<file path="src/rtl/uart_pkg.sv">
// Shared definitions for the UART receive path: format encodings,
// reset defaults, the receive state type and the FIFO word layout.
package uart_pkg;

    localparam logic [1:0] DN_6 = 2'b00;
    localparam logic [1:0] DN_7 = 2'b01;
    localparam logic [1:0] DN_8 = 2'b10;

    localparam logic [1:0] SN_1   = 2'b00;
    localparam logic [1:0] SN_1P5 = 2'b01;
    localparam logic [1:0] SN_2   = 2'b10;

    localparam logic [1:0] PAR_NONE = 2'b00;
    localparam logic [1:0] PAR_EVEN = 2'b01;
    localparam logic [1:0] PAR_ODD  = 2'b10;

    localparam int unsigned RST_DIV = 650;
    localparam logic [1:0] RST_DATA_NUM = DN_8;
    localparam logic [1:0] RST_STOP_NUM = SN_1;
    localparam logic [1:0] RST_PAR      = PAR_NONE;

    localparam int FIFO_W  = 10;
    localparam int PAR_BIT = 9;
    localparam int FRM_BIT = 8;

    typedef enum logic {
        ST_IDLE,
        ST_FRAME
    } rx_state_t;

    typedef struct packed {
        logic [1:0] data_num;
        logic [1:0] stop_num;
        logic [1:0] par;
    } frame_fmt_t;

    function automatic logic [7:0] sat_inc(input logic [7:0] v);
        return (v == 8'hFF) ? v : v + 8'd1;
    endfunction

endpackage

</file>
<file path="src/rtl/sync_fifo.sv">
// Single-clock show-ahead FIFO; the head word is visible while not empty.
// Full/empty come from the wrap bit carried above the address bits.
module sync_fifo #(
    parameter int W  = 10,
    parameter int AW = 4
) (
    input  logic         i_clk,
    input  logic         i_reset_n,
    input  logic         i_wr,
    input  logic         i_rd,
    input  logic [W-1:0] i_data,
    output logic [W-1:0] o_data,
    output logic         o_empty,
    output logic         o_full
);

    logic [W-1:0] mem [2**AW];
    logic [AW:0]  wptr_q;
    logic [AW:0]  rptr_q;
    logic         do_rd;
    logic         do_wr;

    assign o_empty = (wptr_q == rptr_q);
    assign o_full  = (wptr_q[AW] != rptr_q[AW]) &&
                     (wptr_q[AW-1:0] == rptr_q[AW-1:0]);

    // A pop frees the slot a full-FIFO push is about to reuse.
    assign do_rd = i_rd && !o_empty;
    assign do_wr = i_wr && (!o_full || do_rd);

    assign o_data = mem[rptr_q[AW-1:0]];

    always_ff @(posedge i_clk) begin
        if (do_wr)
            mem[wptr_q[AW-1:0]] <= i_data;
    end

    always_ff @(posedge i_clk or negedge i_reset_n) begin
        if (!i_reset_n) begin
            wptr_q <= '0;
            rptr_q <= '0;
        end else begin
            if (do_wr)
                wptr_q <= wptr_q + (AW+1)'(1);
            if (do_rd)
                rptr_q <= rptr_q + (AW+1)'(1);
        end
    end

endmodule

</file>
<file path="src/rtl/uart_rx_ctrl.sv">
// UART receiver controller: baud tick, frame format with deferred apply,
// frame tracking, buffered words with error flags and error statistics.
module uart_rx_ctrl
    import uart_pkg::*;
#(
    parameter int          W_DIV       = 11,
    parameter int unsigned DEFAULT_DIV = RST_DIV,
    parameter int          FIFO_AW     = 4
) (
    input  logic             i_clk,
    input  logic             i_reset_n,
    input  logic             i_rx,
    input  logic             i_cfg_wr,
    input  logic [W_DIV-1:0] i_cfg_div,
    input  logic [1:0]       i_cfg_data_num,
    input  logic [1:0]       i_cfg_stop_num,
    input  logic [1:0]       i_cfg_par,
    output logic             o_baud_tick,
    output logic [1:0]       o_data_num,
    output logic [1:0]       o_stop_num,
    output logic [1:0]       o_par,
    input  logic             i_rx_done_tick,
    input  logic             i_par_err,
    input  logic             i_frm_err,
    input  logic [7:0]       i_rx_data,
    input  logic             i_rd,
    output logic [9:0]       o_rd_data,
    output logic             o_empty,
    output logic             o_full,
    output logic             o_cfg_pending,
    output logic             o_busy,
    output logic             o_overrun,
    input  logic             i_clr_stat,
    output logic [7:0]       o_par_cnt,
    output logic [7:0]       o_frm_cnt
);

    rx_state_t        state_q;
    rx_state_t        state_d;
    logic             start;
    logic             par_flag_q;
    logic             par_now;
    logic             apply;
    logic [W_DIV-1:0] div_q;
    logic [W_DIV-1:0] div_sh_q;
    logic [W_DIV-1:0] div_d;
    logic [W_DIV-1:0] cnt_q;
    logic [W_DIV-1:0] cnt_d;
    logic             tick_q;
    logic             pend_q;
    frame_fmt_t       fmt_q;
    frame_fmt_t       fmt_sh_q;
    frame_fmt_t       fmt_rst;
    logic [FIFO_W-1:0] push_word;
    logic             ovr_q;
    logic [7:0]       par_cnt_q;
    logic [7:0]       frm_cnt_q;

    assign fmt_rst = '{data_num: RST_DATA_NUM,
                       stop_num: RST_STOP_NUM,
                       par:      RST_PAR};

    always_ff @(posedge i_clk or negedge i_reset_n) begin
        if (!i_reset_n)
            state_q <= ST_IDLE;
        else
            state_q <= state_d;
    end

    always_comb begin
        state_d = state_q;
        start   = 1'b0;
        unique case (state_q)
            ST_IDLE: begin
                if (!i_rx) begin
                    state_d = ST_FRAME;
                    start   = 1'b1;
                end
            end
            ST_FRAME: begin
                if (i_rx_done_tick)
                    state_d = ST_IDLE;
            end
            default: state_d = ST_IDLE;
        endcase
    end

    assign o_busy = (state_q == ST_FRAME);

    // Parity error arrives before the done tick; hold it for the push.
    always_ff @(posedge i_clk or negedge i_reset_n) begin
        if (!i_reset_n)
            par_flag_q <= 1'b0;
        else if (start)
            par_flag_q <= 1'b0;
        else if (i_par_err)
            par_flag_q <= 1'b1;
    end

    assign par_now = par_flag_q || i_par_err;

    assign apply = pend_q && !o_busy;

    always_ff @(posedge i_clk or negedge i_reset_n) begin
        if (!i_reset_n) begin
            div_q    <= W_DIV'(DEFAULT_DIV);
            div_sh_q <= W_DIV'(DEFAULT_DIV);
            fmt_q    <= fmt_rst;
            fmt_sh_q <= fmt_rst;
            pend_q   <= 1'b0;
        end else begin
            if (apply) begin
                div_q <= div_sh_q;
                fmt_q <= fmt_sh_q;
            end
            if (i_cfg_wr) begin
                div_sh_q <= i_cfg_div;
                fmt_sh_q <= '{data_num: i_cfg_data_num,
                              stop_num: i_cfg_stop_num,
                              par:      i_cfg_par};
                pend_q   <= 1'b1;
            end else if (apply) begin
                pend_q <= 1'b0;
            end
        end
    end

    // Tick is registered from the next count so it marks count == div.
    always_comb begin
        div_d = apply ? div_sh_q : div_q;
        if (apply || cnt_q == div_q)
            cnt_d = '0;
        else
            cnt_d = cnt_q + W_DIV'(1);
    end

    always_ff @(posedge i_clk or negedge i_reset_n) begin
        if (!i_reset_n) begin
            cnt_q  <= '0;
            tick_q <= 1'b0;
        end else begin
            cnt_q  <= cnt_d;
            tick_q <= (cnt_d == div_d);
        end
    end

    assign o_baud_tick   = tick_q;
    assign o_cfg_pending = pend_q;
    assign o_data_num    = fmt_q.data_num;
    assign o_stop_num    = fmt_q.stop_num;
    assign o_par         = fmt_q.par;

    always_comb begin
        push_word          = '0;
        push_word[7:0]     = i_rx_data;
        push_word[FRM_BIT] = i_frm_err;
        push_word[PAR_BIT] = par_now;
    end

    sync_fifo #(
        .W  (FIFO_W),
        .AW (FIFO_AW)
    ) u_fifo (
        .i_clk     (i_clk),
        .i_reset_n (i_reset_n),
        .i_wr      (i_rx_done_tick),
        .i_rd      (i_rd),
        .i_data    (push_word),
        .o_data    (o_rd_data),
        .o_empty   (o_empty),
        .o_full    (o_full)
    );

    always_ff @(posedge i_clk or negedge i_reset_n) begin
        if (!i_reset_n) begin
            ovr_q     <= 1'b0;
            par_cnt_q <= '0;
            frm_cnt_q <= '0;
        end else if (i_clr_stat) begin
            ovr_q     <= 1'b0;
            par_cnt_q <= '0;
            frm_cnt_q <= '0;
        end else begin
            if (i_rx_done_tick && o_full && !i_rd)
                ovr_q <= 1'b1;
            if (i_rx_done_tick && par_now)
                par_cnt_q <= sat_inc(par_cnt_q);
            if (i_rx_done_tick && i_frm_err)
                frm_cnt_q <= sat_inc(frm_cnt_q);
        end
    end

    assign o_overrun = ovr_q;
    assign o_par_cnt = par_cnt_q;
    assign o_frm_cnt = frm_cnt_q;

endmodule
</file>
<file path="config.mk">
export PLATFORM = asap7
export DESIGN_NAME = uart_rx_ctrl
export DESIGN_NICKNAME = d
export VERILOG_FILES = /design/src/rtl/uart_pkg.sv /design/src/rtl/sync_fifo.sv /design/src/rtl/uart_rx_ctrl.sv
export SDC_FILE = /design/constraint.sdc
export NUM_CORES = 1
export LEC_CHECK = 0
export BUFFER_PORTS_ARGS = -buffer_cell BUFx2_ASAP7_75t_R
export CORE_MARGIN = 0.75
export CORE_UTILIZATION = 60
export CORNER = WC
export DETAILED_ROUTE_END_ITERATION = 10
export PLACE_DENSITY = 0.83
export SLEW_MARGIN = 30
export SYNTH_ARGS = -nofsm -noshare
export SYNTH_HDL_FRONTEND = slang
export SYNTH_SLANG_ARGS = --single-unit
</file>
<file path="constraint.sdc">
# times in ps, capacitances in fF
create_clock -name i_clk -period 665 [get_ports i_clk]
set_input_delay 33.25 -clock i_clk [delete_from_list [all_inputs] [get_ports i_clk]]
set_output_delay 33.25 -clock i_clk [all_outputs]
set_load 0.5 [all_outputs]
</file>
<file path="asap7_excerpts/config.mk">
# From asap7/config.mk (excerpt)
# A value set with ?= is a default, which the design's own settings replace.
export DONT_USE_CELLS          = *x1p*_ASAP7* *xp*_ASAP7*
export DONT_USE_CELLS          += SDF* ICG*
export MIN_ROUTING_LAYER       ?= M2
export MIN_CLK_ROUTING_LAYER   ?= M4
export MAX_ROUTING_LAYER       ?= M7
</file>
<file path="asap7_excerpts/tech.lef">
# From asap7/lef/asap7_tech_1x_201209.lef (excerpt)
LAYER M1
  TYPE ROUTING ;
  DIRECTION VERTICAL ;
  PITCH 0.036 ;
  WIDTH 0.018 ;
END M1
LAYER M2
  TYPE ROUTING ;
  DIRECTION HORIZONTAL ;
  WIDTH 0.018 ;
  PITCH 0.045 0.036 ;
END M2
LAYER M3
  TYPE ROUTING ;
  DIRECTION VERTICAL ;
  PITCH 0.036 ;
  WIDTH 0.018 ;
END M3
LAYER M4
  TYPE ROUTING ;
  DIRECTION HORIZONTAL ;
  PITCH 0.048 ;
  WIDTH 0.024 ;
END M4
LAYER M5
  TYPE ROUTING ;
  DIRECTION VERTICAL ;
  PITCH 0.048 ;
  WIDTH 0.024 ;
END M5
LAYER M6
  TYPE ROUTING ;
  DIRECTION HORIZONTAL ;
  PITCH 0.064 ;
  WIDTH 0.032 ;
END M6
LAYER M7
  TYPE ROUTING ;
  DIRECTION VERTICAL ;
  PITCH 0.064 ;
  WIDTH 0.032 ;
  TYPE ROUTING ;
  DIRECTION VERTICAL ;
END M7
# From asap7/lef/asap7sc7p5t_28_R_1x_220121a.lef (excerpt)
SITE asap7sc7p5t
  CLASS CORE ;
  SIZE 0.054 BY 0.270 ;
END asap7sc7p5t
</file>
<file path="asap7_excerpts/setRC.tcl">
# From asap7/setRC.tcl (excerpt)
# kohm/um and fF/um, for estimates until the routed wires are extracted.
set_layer_rc -layer M2 -resistance 4.62311E-02 -capacitance 1.84542E-01
set_layer_rc -layer M3 -resistance 3.63251E-02 -capacitance 1.53955E-01
set_layer_rc -layer M4 -resistance 2.03083E-02 -capacitance 1.89434E-01
set_layer_rc -layer M5 -resistance 1.93005E-02 -capacitance 1.71593E-01
set_layer_rc -layer M6 -resistance 1.18619E-02 -capacitance 1.76146E-01
set_layer_rc -layer M7 -resistance 1.25311E-02 -capacitance 1.47030E-01
set_wire_rc -signal -resistance 3.23151E-02 -capacitance 1.73323E-01
set_wire_rc -clock -resistance 5.13971E-02 -capacitance 1.44549E-01
</file>
<file path="asap7_excerpts/cells.lib">
/* Excerpt of the cell library that the flow read, with its values unchanged. Cells: for some kinds
   of gate, the type with the most total area after synthesis (run 1). It also covers part of the
   worst setup path after layout (run 1). Delay tables are given for some arcs of that path, cut to
   the rows and columns near its slews and loads. Where several tables fit an arc's edges, the
   slowest sets its delay; tables that set no delay on this path are left out. Units and nominal
   conditions, the same in each file, are given once. Everything else is left out. */
/* asap7/lib/NLDM/asap7sc7p5t_AO_RVT_SS_nldm_211120.lib.gz */
library (asap7sc7p5t_AO_RVT_SS_nldm_211120) {
  delay_model : table_lookup;
  capacitive_load_unit (1,ff);
  leakage_power_unit : "1pW";
  time_unit : "1ps";
  voltage_unit : "1V";
  nom_temperature : 100;
  nom_voltage : 0.63;
  operating_conditions (PVT_0P63V_100C) {
    process : 1;
    temperature : 100;
    voltage : 0.63;
  }
  lu_table_template (delay_template_7x7_x1) {
    variable_1 : input_net_transition;
    variable_2 : total_output_net_capacitance;
  }
  cell (AO21x1_ASAP7_75t_R) {
    area : 0.08748;
    leakage_power () {
      value : 1595.57;
    }
    pin (Y) {
      direction : output;
      function : "(A1 * A2) + (B)";
      timing () {
        related_pin : "B";
        timing_sense : positive_unate;
        timing_type : combinational;
        when : "(!A1 * A2)";
        cell_fall (delay_template_7x7_x1) {
          index_1 ("10, 20, 40");
          index_2 ("0.72, 1.44, 2.88");
          values ( \
            "32.5565, 37.1781, 45.1118", \
            "34.9007, 39.5338, 47.4676", \
            "39.6074, 44.2429, 52.202" \
          );
        }
      }
    }
    pin (A1) {
      direction : input;
      capacitance : 0.514506;
    }
    pin (A2) {
      direction : input;
      capacitance : 0.528252;
    }
    pin (B) {
      direction : input;
      capacitance : 0.529141;
    }
  }
}
/* asap7/lib/NLDM/asap7sc7p5t_INVBUF_RVT_SS_nldm_220122.lib.gz */
library (asap7sc7p5t_INVBUF_RVT_SS_nldm_211120) {
  lu_table_template (delay_template_7x7_x1) {
    variable_1 : input_net_transition;
    variable_2 : total_output_net_capacitance;
  }
  cell (BUFx2_ASAP7_75t_R) {
    area : 0.0729;
    pin (Y) {
      direction : output;
      function : "A";
      timing () {
        related_pin : "A";
        timing_sense : positive_unate;
        timing_type : combinational;
        cell_fall (delay_template_7x7_x1) {
          index_1 ("5, 10, 20, 40, 80, 160");
          index_2 ("1.44, 2.88");
          values ( \
            "27.6902, 32.3373", \
            "29.3422, 33.9744", \
            "32.9584, 37.607", \
            "39.9892, 44.6455", \
            "51.0861, 56.051", \
            "65.5947, 71.0918" \
          );
        }
      }
    }
    pin (A) {
      direction : input;
      capacitance : 0.5065;
    }
  }
  cell (BUFx4_ASAP7_75t_R) {
    area : 0.10206;
    pin (Y) {
      direction : output;
      function : "A";
      timing () {
        related_pin : "A";
        timing_sense : positive_unate;
        timing_type : combinational;
        cell_fall (delay_template_7x7_x1) {
          index_1 ("10, 20");
          index_2 ("23.04, 46.08, 92.16");
          values ( \
            "71.2988, 99.9874, 156.179", \
            "74.8202, 103.532, 159.745" \
          );
        }
      }
    }
    pin (A) {
      direction : input;
      capacitance : 0.511385;
    }
  }
}
/* asap7/lib/NLDM/asap7sc7p5t_OA_RVT_SS_nldm_211120.lib.gz */
library (asap7sc7p5t_OA_RVT_SS_nldm_211120) {
  lu_table_template (delay_template_7x7_x1) {
    variable_1 : input_net_transition;
    variable_2 : total_output_net_capacitance;
  }
  cell (OA211x2_ASAP7_75t_R) {
    area : 0.11664;
    pin (Y) {
      direction : output;
      function : "(A1 * B * C) + (A2 * B * C)";
      timing () {
        related_pin : "A1";
        timing_sense : positive_unate;
        timing_type : combinational;
        cell_fall (delay_template_7x7_x1) {
          index_1 ("20, 40, 80");
          index_2 ("1.44, 2.88");
          values ( \
            "52.2261, 58.3237", \
            "56.8861, 62.9885", \
            "65.9658, 72.1268" \
          );
        }
      }
      timing () {
        related_pin : "B";
        timing_sense : positive_unate;
        timing_type : combinational;
        when : "(A1 * A2 * C)";
        cell_fall (delay_template_7x7_x1) {
          index_1 ("20, 40");
          index_2 ("1.44, 2.88");
          values ( \
            "57.5715, 63.7942", \
            "64.5959, 70.8144" \
          );
        }
      }
    }
    pin (A1) {
      direction : input;
      capacitance : 0.452518;
    }
    pin (A2) {
      direction : input;
      capacitance : 0.481403;
    }
    pin (B) {
      direction : input;
      capacitance : 0.364942;
    }
    pin (C) {
      direction : input;
      capacitance : 0.375156;
    }
  }
}
/* asap7/lib/NLDM/asap7sc7p5t_SEQ_RVT_SS_nldm_220123.lib */
library (asap7sc7p5t_SEQ_RVT_SS_nldm_220123) {
  lu_table_template (delay_template_7x7) {
    variable_1 : input_net_transition;
    variable_2 : total_output_net_capacitance;
  }
  cell (DFFASRHQNx1_ASAP7_75t_R) {
    area : 0.37908;
    pin (QN) {
      direction : output;
      function : "IQN";
      timing () {
        related_pin : "CLK";
        timing_sense : non_unate;
        timing_type : rising_edge;
        cell_fall (delay_template_7x7) {
          index_1 ("10, 20, 40");
          index_2 ("1.44, 2.88");
          values ( \
            "91.5516, 105.75", \
            "95.2297, 109.433", \
            "102.134, 116.347" \
          );
        }
      }
    }
    pin (CLK) {
      direction : input;
      capacitance : 0.433982;
    }
    pin (D) {
      direction : input;
      capacitance : 0.527811;
    }
    pin (RESETN) {
      direction : input;
      capacitance : 0.704025;
    }
    pin (SETN) {
      direction : input;
      capacitance : 1.02641;
    }
    ff (IQN,IQNN) {
      clear : "!SETN";
      clocked_on : "CLK";
      next_state : "!D";
      preset : "!RESETN";
    }
  }
  cell (DFFHQNx1_ASAP7_75t_R) {
    area : 0.2916;
    leakage_power () {
      value : 3148.24;
    }
    pin (QN) {
      direction : output;
      function : "IQN";
    }
    pin (CLK) {
      direction : input;
      capacitance : 0.446638;
    }
    pin (D) {
      direction : input;
      capacitance : 0.524726;
    }
    ff (IQN,IQNN) {
      clocked_on : "CLK";
      next_state : "!D";
    }
  }
}
/* asap7/lib/NLDM/asap7sc7p5t_SIMPLE_RVT_SS_nldm_211120.lib.gz */
library (asap7sc7p5t_SIMPLE_RVT_SS_nldm_211120) {
  lu_table_template (delay_template_7x7_x1) {
    variable_1 : input_net_transition;
    variable_2 : total_output_net_capacitance;
  }
  cell (NAND2x1_ASAP7_75t_R) {
    area : 0.08748;
    leakage_power () {
      value : 1019.9;
    }
    pin (Y) {
      direction : output;
      function : "(!A) + (!B)";
    }
    pin (A) {
      direction : input;
      capacitance : 0.924899;
    }
    pin (B) {
      direction : input;
      capacitance : 0.924444;
    }
  }
  cell (OR3x1_ASAP7_75t_R) {
    area : 0.08748;
    pin (Y) {
      direction : output;
      function : "(A) + (B) + (C)";
      timing () {
        related_pin : "B";
        timing_sense : positive_unate;
        timing_type : combinational;
        cell_fall (delay_template_7x7_x1) {
          index_1 ("20, 40");
          index_2 ("1.44, 2.88, 5.76");
          values ( \
            "51.1394, 60.1678, 75.676", \
            "55.5064, 64.4964, 80.0209" \
          );
        }
      }
    }
    pin (A) {
      direction : input;
      capacitance : 0.549179;
    }
    pin (B) {
      direction : input;
      capacitance : 0.510903;
    }
    pin (C) {
      direction : input;
      capacitance : 0.511424;
    }
  }
}
</file>
Use of the excerpt's cells after synthesis (run 1)
{"cell_type": "DFFHQNx1", "n": 160, "total_area_um2": 46.656}
{"cell_type": "DFFASRHQNx1", "n": 76, "total_area_um2": 28.810}
{"cell_type": "AO21x1", "n": 204, "total_area_um2": 17.846}
{"cell_type": "NAND2x1", "n": 110, "total_area_um2": 9.623}
{"cell_type": "OA211x2", "n": 73, "total_area_um2": 8.515}
{"cell_type": "BUFx2", "n": 70, "total_area_um2": 5.103}
{"cell_type": "OR3x1", "n": 39, "total_area_um2": 3.412}
{"cell_type": "other types (28)", "n": 547, "total_area_um2": 48.376}
{"cell_type": "all cells", "n": 1279, "total_area_um2": 168.341}

Worst setup path after layout (run 1), arc by arc
Extracted parasitics: loads include the wires, and delays are computed at the effective capacitance, not at the whole load.
{"block": "layout_path_start", "path_type": "register -> output", "launch_clock_arrival_ps": 143.1}
{"cell_type": "DFFASRHQNx1", "pins": "CLK to QN", "edge_in_out": "rise to fall", "wire_delay_in_ps": 0.0, "input_transition_ps": 23.2, "load_fF": 2.69, "cell_delay_ps": 108.6}
{"cell_type": "BUFx2", "pins": "A to Y", "edge_in_out": "fall to fall", "wire_delay_in_ps": 0.2, "input_transition_ps": 58.4, "load_fF": 1.88, "cell_delay_ps": 46.4}
{"cell_type": "BUFx4", "pins": "A to Y", "edge_in_out": "fall to fall", "wire_delay_in_ps": 0.5, "input_transition_ps": 18.8, "load_fF": 23.73, "cell_delay_ps": 72.8}
{"cell_type": "OA211x2", "pins": "A1 to Y", "edge_in_out": "fall to fall", "wire_delay_in_ps": 5.1, "input_transition_ps": 77.7, "load_fF": 0.89, "cell_delay_ps": 63.1}
{"cell_type": "OR3x1", "pins": "B to Y", "edge_in_out": "fall to fall", "wire_delay_in_ps": 0.1, "input_transition_ps": 21.5, "load_fF": 1.58, "cell_delay_ps": 52.3}
{"cell_type": "OA211x2", "pins": "B to Y", "edge_in_out": "fall to fall", "wire_delay_in_ps": 0.3, "input_transition_ps": 30.3, "load_fF": 0.65, "cell_delay_ps": 57.8}
{"cell_type": "AO21x1", "pins": "B to Y", "edge_in_out": "fall to fall", "wire_delay_in_ps": 0.1, "input_transition_ps": 23.9, "load_fF": 0.77, "cell_delay_ps": 36.1}
{"cell_type": "BUFx2", "pins": "A to Y", "edge_in_out": "fall to fall", "wire_delay_in_ps": 0.1, "input_transition_ps": 17.4, "load_fF": 0.71, "cell_delay_ps": 29.6}
{"block": "layout_path_end", "arrival_ps": 616.2, "required_ps": 631.8, "slack_ps": 15.6}

==> results of run 1 <==
path summary, 6_finish.rpt:
path | end | slack, ps | cells after the start
max | o_rd_data[3] | 16 | 7
min | u_fifo.mem[6][4]$_DFFE_PP_ | 11 | 5
max reg2reg | u_fifo.mem[4][3]$_DFFE_PP_ | 43 | 9
min reg2reg | o_data_num[1]$_DFFE_PN1P_ | 86 | 1
max in group asynchronous | div_q[7]$_DFF_PN1_ | 448 | 7
min in group asynchronous | div_sh_q[10]$_DFFE_PN0P_ | 20 | 6
area by class of cell:
class | instances | share of cell area
multi-input cells | 832 | 0.417
flip-flops and latches | 236 | 0.390
repair buffers | 225 | 0.0915
clock buffers | 53 | 0.0378
inverters | 126 | 0.0286
well taps | 122 | 0.0184
tie cells | 76 | 0.0172
through the flow:
stage / setup WS, ps / TNS, ps / utilization / instance area (µm²)
after global routing: -0.578 / -0.578 / 0.702 / 194
final: 15.6 / 0 / 0.702 / 194
after global placement: 112 / 0 / 0.637 / 175
after floorplan: 118 / 0 / - / 172
after detailed placement: 106 / 0 / 0.640 / 176
after CTS: 0.381 / 0 / 0.698 / 193
logic make-up after synthesis:
logic type / after synthesis
xor gates and xnor gates: 38
AOI/OAI and AO/OA: 357
other: 1
DFF: 236
buffers and inverters: 210
and+or+nand+nor: 437
power by group through the flow:
| stage | Clock, µW | Sequential [µW] | Combinational, µW |
|---|---|---|---|
| floorplan | 0 | 632 | 613 |
| global route | 283 | 637 | 771 |
| global placement | 0 | 637 | 688 |
| CTS | 271 | 629 | 719 |
| finish | 272 | 629 | 739 |
| detailed placement | 0 | 638 | 704 |
worst reg2reg max path, stage delays in order, from the launching register on:
cell and delay (ps):
DFFASRHQNx1 101, BUFx3 43, BUFx2 31, XOR2x2 53, OR5x1 43, OA21x2 44
AND3x1 105, AND2x2 117, NOR2x1 39, AO21x1 39
Yosys cell counts (11+ instances only):
cell type	number
XOR2x2	20
AND2x2	84
DFFASRHQNx1	76
OR3x1	39
OAI21x1	11
AO21x1	204
XNOR2x2	17
OA211x2	73
AOI21x1	14
DFFHQNx1	160
NAND2x1	110
OA21x2	44
BUFx2	70
OR2x2	13
NOR2x1	104
INVx1	126
AND3x1	66
timing repair:
| action | 4_1_cts | 5_1_grt |
|---|---|---|
| setup buffers | 0 | 4 |
| setup endpoints to repair | 10 | 10 |
| pin swaps | 0 | 0 |
| endpoints found under the hold margin | 259 | 3 |
| hold buffers | 119 | 3 |
| gates resized for setup | 6 | 6 |
| gates cloned | 0 | 2 |
flip-flops by register name (all words and copies together), names as in the netlist, 2 cells and up:
register       cells
cnt_q             11
div_q             11
div_sh_q          11
fmt_sh_q           6
o_data_num         2
o_frm_cnt          8
o_par              2
o_par_cnt          8
o_stop_num         2
u_fifo.mem       160
u_fifo.rptr_q      5
u_fifo.wptr_q      5
metal layers:
layer	up-vias	track usage
M2	6683	0.306
M1	4660	-
M7	-	0
M4	106	0.0228
M6	0	0
M5	0	0.0209
M3	824	0.262
==> results.sh, run 1 <==
export IMPL_syn_avg_cell_area_um2=0.132
export IMPL_internal_power_uw=1100
export IMPL_wl_m4_um=432
export IMPL_run_status="completed"
export IMPL_dr_pass1_iters=4
export IMPL_start_util=0.611
export IMPL_vias=12273
export IMPL_port_buffer_count=71
export IMPL_vias_per_cell=7.35
export IMPL_yosysTopAreaCellShare=0.277
export IMPL_drv_slew=0
export IMPL_fmax_mhz=1540
export IMPL_synth_compound_gate_area_share=0.211
export IMPL_synth_area_um2=168
export IMPL_routedWlPerCell_um=2.14
export IMPL_total_leakage_power_uw=2.09
export IMPL_cts_buffer_depth=3
export IMPL_worstHoldStart="i_rx_data[4]"
export IMPL_ir_worst_vdd_uv=3770
export IMPL_drc_errors=0
export IMPL_netlist_cell_type_count=35
export IMPL_critPathBufInv=3
export IMPL_power_switching_uw=535
export IMPL_cp_top_family="compound AO/OA/AOI/OAI gates"
export IMPL_clockRootBuffer="BUFx4"
export IMPL_final_cell_mix="BUFx2, AO21x1, DFFHQNx1"
export IMPL_routed_top_layer="M5"
export IMPL_seqPwrFrac=0.384
export IMPL_postRouteAntennaNets=0
export IMPL_synthFlopType="DFFHQNx1"
export IMPL_gp_congestion=0.561
export IMPL_regArea_um2=75.5
export IMPL_criticalPathCategory="flop to output pin"
export IMPL_fin_cells=1670
export IMPL_cp_required_ps=632
export IMPL_relSlewSlack=0.329
export IMPL_core_area_um2=276
export IMPL_dp_cells=1487
export IMPL_diodes=0
export IMPL_fp_dieW_um=18.3
export IMPL_m2_length_mm=1.31
export IMPL_synthSimpleGateAreaFrac=0.232
export IMPL_cap_viol_max_count=0
export IMPL_r2r_start="u_fifo.rptr_q[1]$_DFFE_PN0P_"
export IMPL_final_common_cell="BUFx2"
export IMPL_end_kind="output pin"
export IMPL_cp_slowest_stage_delay_ps=109
export IMPL_track_usage=0.126
export IMPL_synth_async_reset_ratio=0.322
export IMPL_multi_input_area_um2=80.8
export IMPL_grt_max_degree=65
export IMPL_yosys_top_cells_area="DFFHQNx1, DFFASRHQNx1, AO21x1"
export IMPL_synth_yosys_seq_area_share=0.448
export IMPL_worstPathCellList="BUFx2, BUFx4, OA211x2, OR3x1, OA211x2, AO21x1, BUFx2"
export IMPL_switching_share=0.326
export IMPL_hold_viol_final=0
export IMPL_path_max_fanout=32
export IMPL_synth_comb_area_leader="simple AND/OR/NAND/NOR gates"
export IMPL_synth_fa_ha_area_frac=0
export IMPL_start_kind="flop"
export IMPL_cts_tree="done"
export IMPL_post_dp_hpwl_mm=2.18
export IMPL_clkPwrFrac=0.166
export IMPL_grt_pass1_wl_mm=5.54
export IMPL_rows=61
export IMPL_fin_nets=1560
export IMPL_period_minus_slack_ps=649
export IMPL_die_height_um=18.3
export IMPL_ys_seq_elements=236
export IMPL_fin_crit_sh=0.977
export IMPL_finalPower_uw=1640
export IMPL_overflow=0
export IMPL_numClockSinks=236
export IMPL_crit_start="u_fifo.rptr_q[0]$_DFFE_PN0P_"
export IMPL_comb_power_share=0.450
export IMPL_wirelength_mm=3.58
export IMPL_slowest_stage="DFFASRHQNx1"
export IMPL_clock_skew_ps=6.33
export IMPL_drive_above_1_share=0.345
export IMPL_synth_largest_area_cell="DFFHQNx1"
export IMPL_clk_latency_ps=144
export IMPL_area_delta_synth_final_pct=15.1
export IMPL_clk_pin_slew_worst_paths_ps=25
export IMPL_cts_htree_levels=1
export IMPL_yosysWarnings=1
export IMPL_hold_class="primary input to flop"
export IMPL_m3_wirelength_mm=1.76
export IMPL_drtIter0Drc=256
export IMPL_crit_arrival_ps=616
export IMPL_pin_count=72
export IMPL_grt_pass1_vias=11100
export IMPL_setup_viol=0
export IMPL_synth_cells=1279
export IMPL_worst_pin_slew_ps=215
export IMPL_fillerInstances=1383
export IMPL_power_density_mw_per_mm2=8470
export IMPL_whs_ps=10.5
export IMPL_synthXorXnorAreaFrac=0.0363
export IMPL_die_area_um2=333
export IMPL_numCtsBuffers=29
Power figures use the tool's default switching activity.
==> run 2, diff against run 1 <==
--- a/config.mk
+++ b/config.mk
@@ -5,12 +5,14 @@
 export SDC_FILE = /design/constraint.sdc
 export NUM_CORES = 1
 export LEC_CHECK = 0
+export ABC_AREA = 1
 export BUFFER_PORTS_ARGS = -buffer_cell BUFx2_ASAP7_75t_R
 export CORE_MARGIN = 0.75
 export CORE_UTILIZATION = 60
 export CORNER = WC
 export DETAILED_ROUTE_END_ITERATION = 10
-export PLACE_DENSITY = 0.83
+export MAX_ROUTING_LAYER = M5
+export PLACE_DENSITY = 0.82
 export SLEW_MARGIN = 30
 export SYNTH_ARGS = -nofsm -noshare
 export SYNTH_HDL_FRONTEND = slang
==> results.sh, run 2 <==
export IMPL_run_status="completed"
export IMPL_synth_cells=1218
export IMPL_cts_tree="done"
export IMPL_numCtsBuffers=29
export IMPL_grt_pass1_vias=11426
export IMPL_drtIter0Drc=373
export IMPL_period_minus_slack_ps=656
export IMPL_hold_class="primary input to flop"
export IMPL_cts_htree_levels=1
export IMPL_synth_area_um2=173
export IMPL_pin_count=72
export IMPL_fin_nets=1489
export IMPL_grt_pass1_wl_mm=5.94
export IMPL_clockRootBuffer="BUFx4"
export IMPL_crit_start="u_fifo.rptr_q[1]$_DFFE_PN0P_"
export IMPL_setup_viol=0
export IMPL_fillerInstances=1311
export IMPL_drc_errors=0
export IMPL_drv_slew=0
export IMPL_post_dp_hpwl_mm=2.42
export IMPL_use_m2=0.315
export IMPL_rows=62
export IMPL_vias_per_cell=7.85
export IMPL_r2r_start="u_fifo.rptr_q[0]$_DFFE_PN0P_"
export IMPL_wirelength_mm=3.84
export IMPL_cp_depth=8
export IMPL_criticalPathCategory="flop to output pin"
export IMPL_synth_largest_area_cell="DFFHQNx1"
export IMPL_path_max_fanout=32
export IMPL_cp_slowest_stage_delay_ps=103
export IMPL_syn_avg_cell_area_um2=0.142
export IMPL_overflow=0
export IMPL_final_common_cell="AO21x1"
export IMPL_clk_latency_ps=148
export IMPL_grt_busiest_layer="M2"
export IMPL_synth_commonest_cells="AO21x1, OAI21x1, DFFHQNx1"
export IMPL_dr_pass1_iters=6
export IMPL_ys_seq_elements=236
export IMPL_critPathBufInv=4
export IMPL_hold_viol_final=0
export IMPL_numClockSinks=236
export IMPL_fmax_mhz=1520
export IMPL_whs_ps=0.0252
export IMPL_cap_viol_max_count=0
export IMPL_grt_max_degree=45
export IMPL_synth_async_reset_ratio=0.322
export IMPL_total_leakage_power_uw=1.99
export IMPL_worst_pin_slew_ps=222
export IMPL_drive_above_1_share=0.289
export IMPL_end_kind="output pin"
export IMPL_start_util=0.611
export IMPL_track_usage=0.176
export IMPL_fp_dieW_um=18.5
export IMPL_die_height_um=18.5
export IMPL_postRouteAntennaNets=0
export IMPL_netlist_cell_type_count=33
export IMPL_cts_buffer_depth=3
export IMPL_crit_path_frequent_cell="BUFx2"
export IMPL_worstPathCellList="BUFx6f, NOR2x1, INVx4, BUFx2, OA211x2, OR3x1, NAND2x1, BUFx2"
export IMPL_grt_use_m4=0.0271
export IMPL_yosys_top_cells_area="DFFHQNx1, DFFASRHQNx1, AO21x1"
export IMPL_routedWlPerCell_um=2.40
export IMPL_diodes=0
export IMPL_clock_skew_ps=12.9
export IMPL_crit_end="o_rd_data[2]"
export IMPL_slowest_stage="DFFASRHQNx1"
export IMPL_vias=12562
export IMPL_r2r_end="u_fifo.mem[9][9]$_DFFE_PP_"
export IMPL_yosysTopAreaCellShare=0.269
export IMPL_clk_pin_slew_worst_paths_ps=24
export IMPL_cp_top_family="buffers and inverters"
export IMPL_yosysWarnings=1
export IMPL_die_area_um2=342
export IMPL_ir_worst_vdd_uv=4350
export IMPL_synthFlopType="DFFHQNx1"
export IMPL_fin_crit_sh=0.986
export IMPL_crit_arrival_ps=623
export IMPL_gp_congestion=0.642
export IMPL_area_delta_synth_final_pct=11.7
export IMPL_use_m3=0.284
export IMPL_largest_reg_flops=160
export IMPL_synth_most_common_cell="AO21x1"
export IMPL_relSlewSlack=0.306
export IMPL_power_density_mw_per_mm2=8850
export IMPL_cp_required_ps=632
export IMPL_rrSetupSlack_ps=39
export IMPL_core_area_um2=284
export IMPL_finalPower_uw=1710
export IMPL_start_kind="flop"
export IMPL_ff2ff_path_depth=11
export IMPL_final_cell_mix="AO21x1, BUFx2, OAI21x1"
export IMPL_port_buffer_count=71
export IMPL_synth_yosys_seq_area_share=0.435
[run 2: how the worst min path moves through the flow]
stage                                         endpoint               from  cells past startpoint
after floorplan                     div_q[1]$_DFF_PN1_          i_reset_n                      0
after CTS                    o_cfg_pending$_DFFE_PN0P_           i_cfg_wr                      4
after global routing      u_fifo.rptr_q[0]$_DFFE_PN0P_               i_rd                      5
final                       u_fifo.mem[7][3]$_DFFE_PP_       i_rx_data[3]                      4
after detailed placement       fmt_sh_q[5]$_DFFE_PN1P_  i_cfg_data_num[1]                      2
after global placement         div_sh_q[7]$_DFFE_PN1P_       i_cfg_div[7]                      2
[run 2: cells by family (layout without fill, tap and decap cells)]
family	after synthesis	count (layout)	share of synthesized area
DFF	236	236	0.435
other	1	76	0.000252
and+or+nand+nor	199	199	0.112
AOI/OAI and AO/OA	568	568	0.330
xor gates and xnor gates	37	37	0.0346
buffers and inverters	177	361	0.0876
[run 2: layout make-up]
class / count / area [µm²] / area share
multi-input cells: 804 / 82.6 / 0.427
flip-flops and latches: 236 / 75.5 / 0.390
repair buffers: 225 / 17.5 / 0.0902
clock buffers: 50 / 7.20 / 0.0372
inverters: 83 / 3.73 / 0.0193
well taps: 124 / 3.62 / 0.0187
tie cells: 76 / 3.32 / 0.0172
clock inverters: 3 / 0.131 / 0.000678
[run 2: tightest hold or removal path, stage by stage]
cell and delay [ps]:
BUFx2 23, INVx1 10, BUFx2 77, OAI21x1 26
[run 2: report_power, final]
group / total (µW) / leakage [µW] / switching [µW] / internal, µW
combinational: 803 / 1.20 / 410 / 392
sequential: 638 / 0.664 / 80.6 / 557
clock: 272 / 0.131 / 117 / 155
total: 1710 / 1.99 / 608 / 1100
[run 2: timing repair]
item,4_1_cts,5_1_grt
setup buffers,0,2
gates cloned,0,1
hold buffers,97,0
endpoints found under the hold margin,91,0
setup endpoints to repair,10,9
[run 2: routing by layer]
metal | wire [µm] | vias to the layer above | share of wire
M1 | - | 4561 | -
M2 | 1280 | 6881 | 0.33
M3 | 1950 | 983 | 0.51
M4 | 490 | 137 | 0.13
M5 | 125 | 0 | 0.033
M6 | 0 | 0 | 0
M7 | 0 | - | 0
[run 2: metrics by stage]
| stage | instances | setup TNS [ps] | setup slack, ps | utilization | instance area [µm²] |
|---|---|---|---|---|---|
| after floorplan | 1293 | 0 | 183 | - | 177 |
| after global placement | 1438 | 0 | 91.3 | 0.625 | 177 |
| after detailed placement | 1443 | 0 | 91.7 | 0.627 | 178 |
| after CTS | 1593 | 0 | 2.02 | 0.679 | 193 |
| after global routing | 1601 | -7.20 | -4.11 | 0.682 | 194 |
| final | 1601 | 0 | 9.24 | 0.682 | 194 |
==> run 3, diff against run 2 <==
--- a/config.mk
+++ b/config.mk
@@ -7,13 +7,16 @@
 export LEC_CHECK = 0
 export ABC_AREA = 1
 export BUFFER_PORTS_ARGS = -buffer_cell BUFx2_ASAP7_75t_R
+export CAP_MARGIN = 20
 export CORE_MARGIN = 0.75
-export CORE_UTILIZATION = 60
+export CORE_UTILIZATION = 56
 export CORNER = WC
 export DETAILED_ROUTE_END_ITERATION = 10
 export MAX_ROUTING_LAYER = M5
-export PLACE_DENSITY = 0.82
+export PLACE_DENSITY = 0.81
 export SLEW_MARGIN = 30
 export SYNTH_ARGS = -nofsm -noshare
 export SYNTH_HDL_FRONTEND = slang
+export SYNTH_HIERARCHICAL = 1
+export SYNTH_MINIMUM_KEEP_SIZE = 0
 export SYNTH_SLANG_ARGS = --single-unit
==> constraint.sdc (replaced) <==
# times in ps, capacitances in fF
create_clock -name i_clk -period 560 [get_ports i_clk]
set_input_delay 28 -clock i_clk [delete_from_list [all_inputs] [get_ports i_clk]]
set_output_delay 28 -clock i_clk [all_outputs]
set_load 0.5 [all_outputs]
==> results.sh, run 3 <==
export IMPL_run_status="finished, violations left"
export IMPL_failed_checks="setup timing"
export IMPL_seqPwrFrac=0.340
export IMPL_fp_dieW_um=19.9
export IMPL_synth_area_um2=190
export IMPL_r2r_start="u_fifo/rptr_q[0]$_DFFE_PN0P_"
export IMPL_end_kind="output pin"
export IMPL_postRouteAntennaNets=0
export IMPL_power_switching_uw=819
export IMPL_rows=67
export IMPL_multi_input_area_um2=96.3
export IMPL_setup_viol=9
export IMPL_whs_ps=4.91
export IMPL_regArea_um2=75.5
export IMPL_fin_crit_sh=1.02
export IMPL_dr_pass1_iters=4
export IMPL_drv_slew=0
export IMPL_numCtsBuffers=30
export IMPL_comb_power_share=0.498
export IMPL_overflow=0
export IMPL_drive_above_1_share=0.254
export IMPL_grt_pass1_vias=12468
export IMPL_die_area_um2=397
export IMPL_criticalPathCategory="flop to output pin"
export IMPL_syn_avg_cell_area_um2=0.131
export IMPL_synth_yosys_seq_area_share=0.397
export IMPL_total_leakage_power_uw=2.33
export IMPL_wirelength_mm=3.98
export IMPL_pin_count=72
export IMPL_synth_comb_area_leader="compound AO/OA/AOI/OAI gates"
export IMPL_drtIter0Drc=247
export IMPL_internal_power_uw=1250
export IMPL_gp_congestion=0.610
export IMPL_finalPower_uw=2070
export IMPL_r2r_end="u_fifo/mem[10][4]$_DFFE_PP_"
export IMPL_fmax_mhz=1750
export IMPL_utilization=0.665
export IMPL_clk_pin_slew_worst_paths_ps=24
export IMPL_fillerInstances=1606
export IMPL_vias_per_cell=7.20
export IMPL_netlist_cell_type_count=38
export IMPL_ys_seq_elements=236
export IMPL_cp_required_ps=532
export IMPL_yosys_top_cells_area="DFFHQNx1, OAI21x1, DFFASRHQNx1"
export IMPL_start_kind="flop"
export IMPL_final_cell_mix="OAI21x1, INVx1, BUFx2"
export IMPL_fin_nets=1773
export IMPL_synth_commonest_cells="OAI21x1, INVx1, DFFHQNx1"
export IMPL_cts_buffer_depth=3
export IMPL_crit_arrival_ps=543
export IMPL_cts_tree="done"
export IMPL_diodes=0
export IMPL_synth_most_common_cell="OAI21x1"
export IMPL_synth_fa_ha_area_frac=0
export IMPL_area_delta_synth_final_pct=16.2
export IMPL_clk_latency_ps=156
export IMPL_clock_skew_ps=16.7
export IMPL_cap_viol_max_count=0
export IMPL_port_buffer_count=71
export IMPL_cts_htree_levels=1
export IMPL_grt_max_degree=52
export IMPL_crit_start="u_fifo/rptr_q[0]$_DFFE_PN0P_"
export IMPL_crit_end="o_rd_data[6]"
export IMPL_synthSimpleGateAreaFrac=0.130
export IMPL_synth_async_reset_ratio=0.322
export IMPL_ir_worst_vdd_uv=3780
export IMPL_synthFlopType="DFFHQNx1"
export IMPL_final_common_cell="OAI21x1"
export IMPL_drc_errors=0
export IMPL_start_util=0.572
export IMPL_rsz0062_at_grt="true"
export IMPL_synthXorXnorAreaFrac=0.0315
export IMPL_grt_pass1_wl_mm=6.32
export IMPL_clkPwrFrac=0.162
export IMPL_rrSetupSlack_ps=4
export IMPL_routedWlPerCell_um=2.10
export IMPL_die_height_um=19.9
export IMPL_yosysWarnings=33
export IMPL_power_density_mw_per_mm2=9390
export IMPL_core_area_um2=332
export IMPL_clockRootBuffer="BUFx4"
export IMPL_path_max_fanout=35
export IMPL_relSlewSlack=0.330
export IMPL_dpl_worst_slack_ps=49.3
export IMPL_synth_largest_area_cell="DFFHQNx1"
export IMPL_switching_share=0.395
export IMPL_worst_pin_slew_ps=214
export IMPL_final_setup_tns_ps=-31.5
export IMPL_largest_reg_flops=160
export IMPL_synth_cells=1448
export IMPL_post_dp_hpwl_mm=2.61
export IMPL_yosysTopAreaCellShare=0.246
export IMPL_layout_setup_ws_ps=-10.6
export IMPL_hold_class="primary input to flop"
export IMPL_vias=13657
export IMPL_hold_viol_final=0
export IMPL_period_minus_slack_ps=571
export IMPL_synth_compound_gate_area_share=0.343
export IMPL_ff2ff_path_depth=10
export IMPL_numClockSinks=236
export IMPL_track_usage=0.161
## run 3: changes by cell type after synthesis, moves of 30 or more
cell / delta
AOI21x1: +30
OA211x2: -30
INVx1: +170
OAI21x1: +179
AO21x1: -158
NAND2x1: +36
## run 3: cell families (layout without fill, tap and decap cells)
kind of cell	after synthesis	after routing
compound gates	588	588
buf+inv	342	581
xor+xnor	37	37
flops	236	236
simple gates	243	245
other cells	2	76
## run 3: area by class of cell
class | instances | share of cell area
tie cells | 76 | 0.0151
well taps | 134 | 0.0177
multi-input cells | 870 | 0.436
flip-flops and latches | 236 | 0.342
clock buffers | 50 | 0.0333
inverters | 262 | 0.0534
repair buffers | 263 | 0.0995
clock inverters | 6 | 0.00297
## run 3: power groups by stage
stage	sequential [µW]	clock, µW	combinational, µW
after CTS	703	339	1020
after floorplan	708	0	835
final	704	337	1030
after detailed placement	718	0	955
after global placement	715	0	941
after global routing	712	353	1080
## run 3: per-stage QoR
stage / cell area [µm²] / cells
final: 221 / 1897
after global routing: 221 / 1897
after global placement: 199 / 1691
after floorplan: 193 / 1522
after CTS: 219 / 1882
after detailed placement: 200 / 1695
## run 3: how the worst min path moves through the flow
stage	slack, ps	from	endpoint	depth (start not counted)
4_1_cts	1	i_rd	o_overrun$_DFFE_PN0P_	6
3_5_place_dp	64	i_cfg_div[4]	div_sh_q[4]$_DFFE_PN0P_	2
5_1_grt	2	i_cfg_div[0]	div_sh_q[0]$_DFFE_PN0P_	6
6_report	5	i_rx_done_tick	o_frm_cnt[2]$_DFFE_PN0P_	6
3_3_place_gp	64	i_cfg_div[8]	div_sh_q[8]$_DFFE_PN0P_	2
2_1_floorplan	-15	i_reset_n	div_q[1]$_DFF_PN1_	0
## run 3: critical path, stage by stage (launching register included)
cell	delay, ps
DFFASRHQNx1	94
BUFx3	44
BUFx10	50
AO21x1	42
AO21x1	36
AOI21x1	25
OAI21x1	28
OAI21x1	21
BUFx2	35
## run 3: per-layer routing
layer | vias to the layer above | global-route usage | part of all wire | routed length, µm
M7 | - | - | 0 | 0
M6 | 0 | - | 0 | 0
M3 | 817 | 0.270 | 0.52 | 2070
M2 | 7561 | 0.288 | 0.35 | 1410
M5 | 0 | 0.0203 | 0.024 | 97
M1 | 5196 | - | - | -
M4 | 83 | 0.0178 | 0.10 | 400
## run 3: repair_timing
item	4_1_cts	5_1_grt
gates cloned	2	3
setup buffers	11	5
pin swaps	4	6
gates resized for setup	56	19
endpoints found under the hold margin	178	39
hold buffers	118	5
setup endpoints to repair	10	80
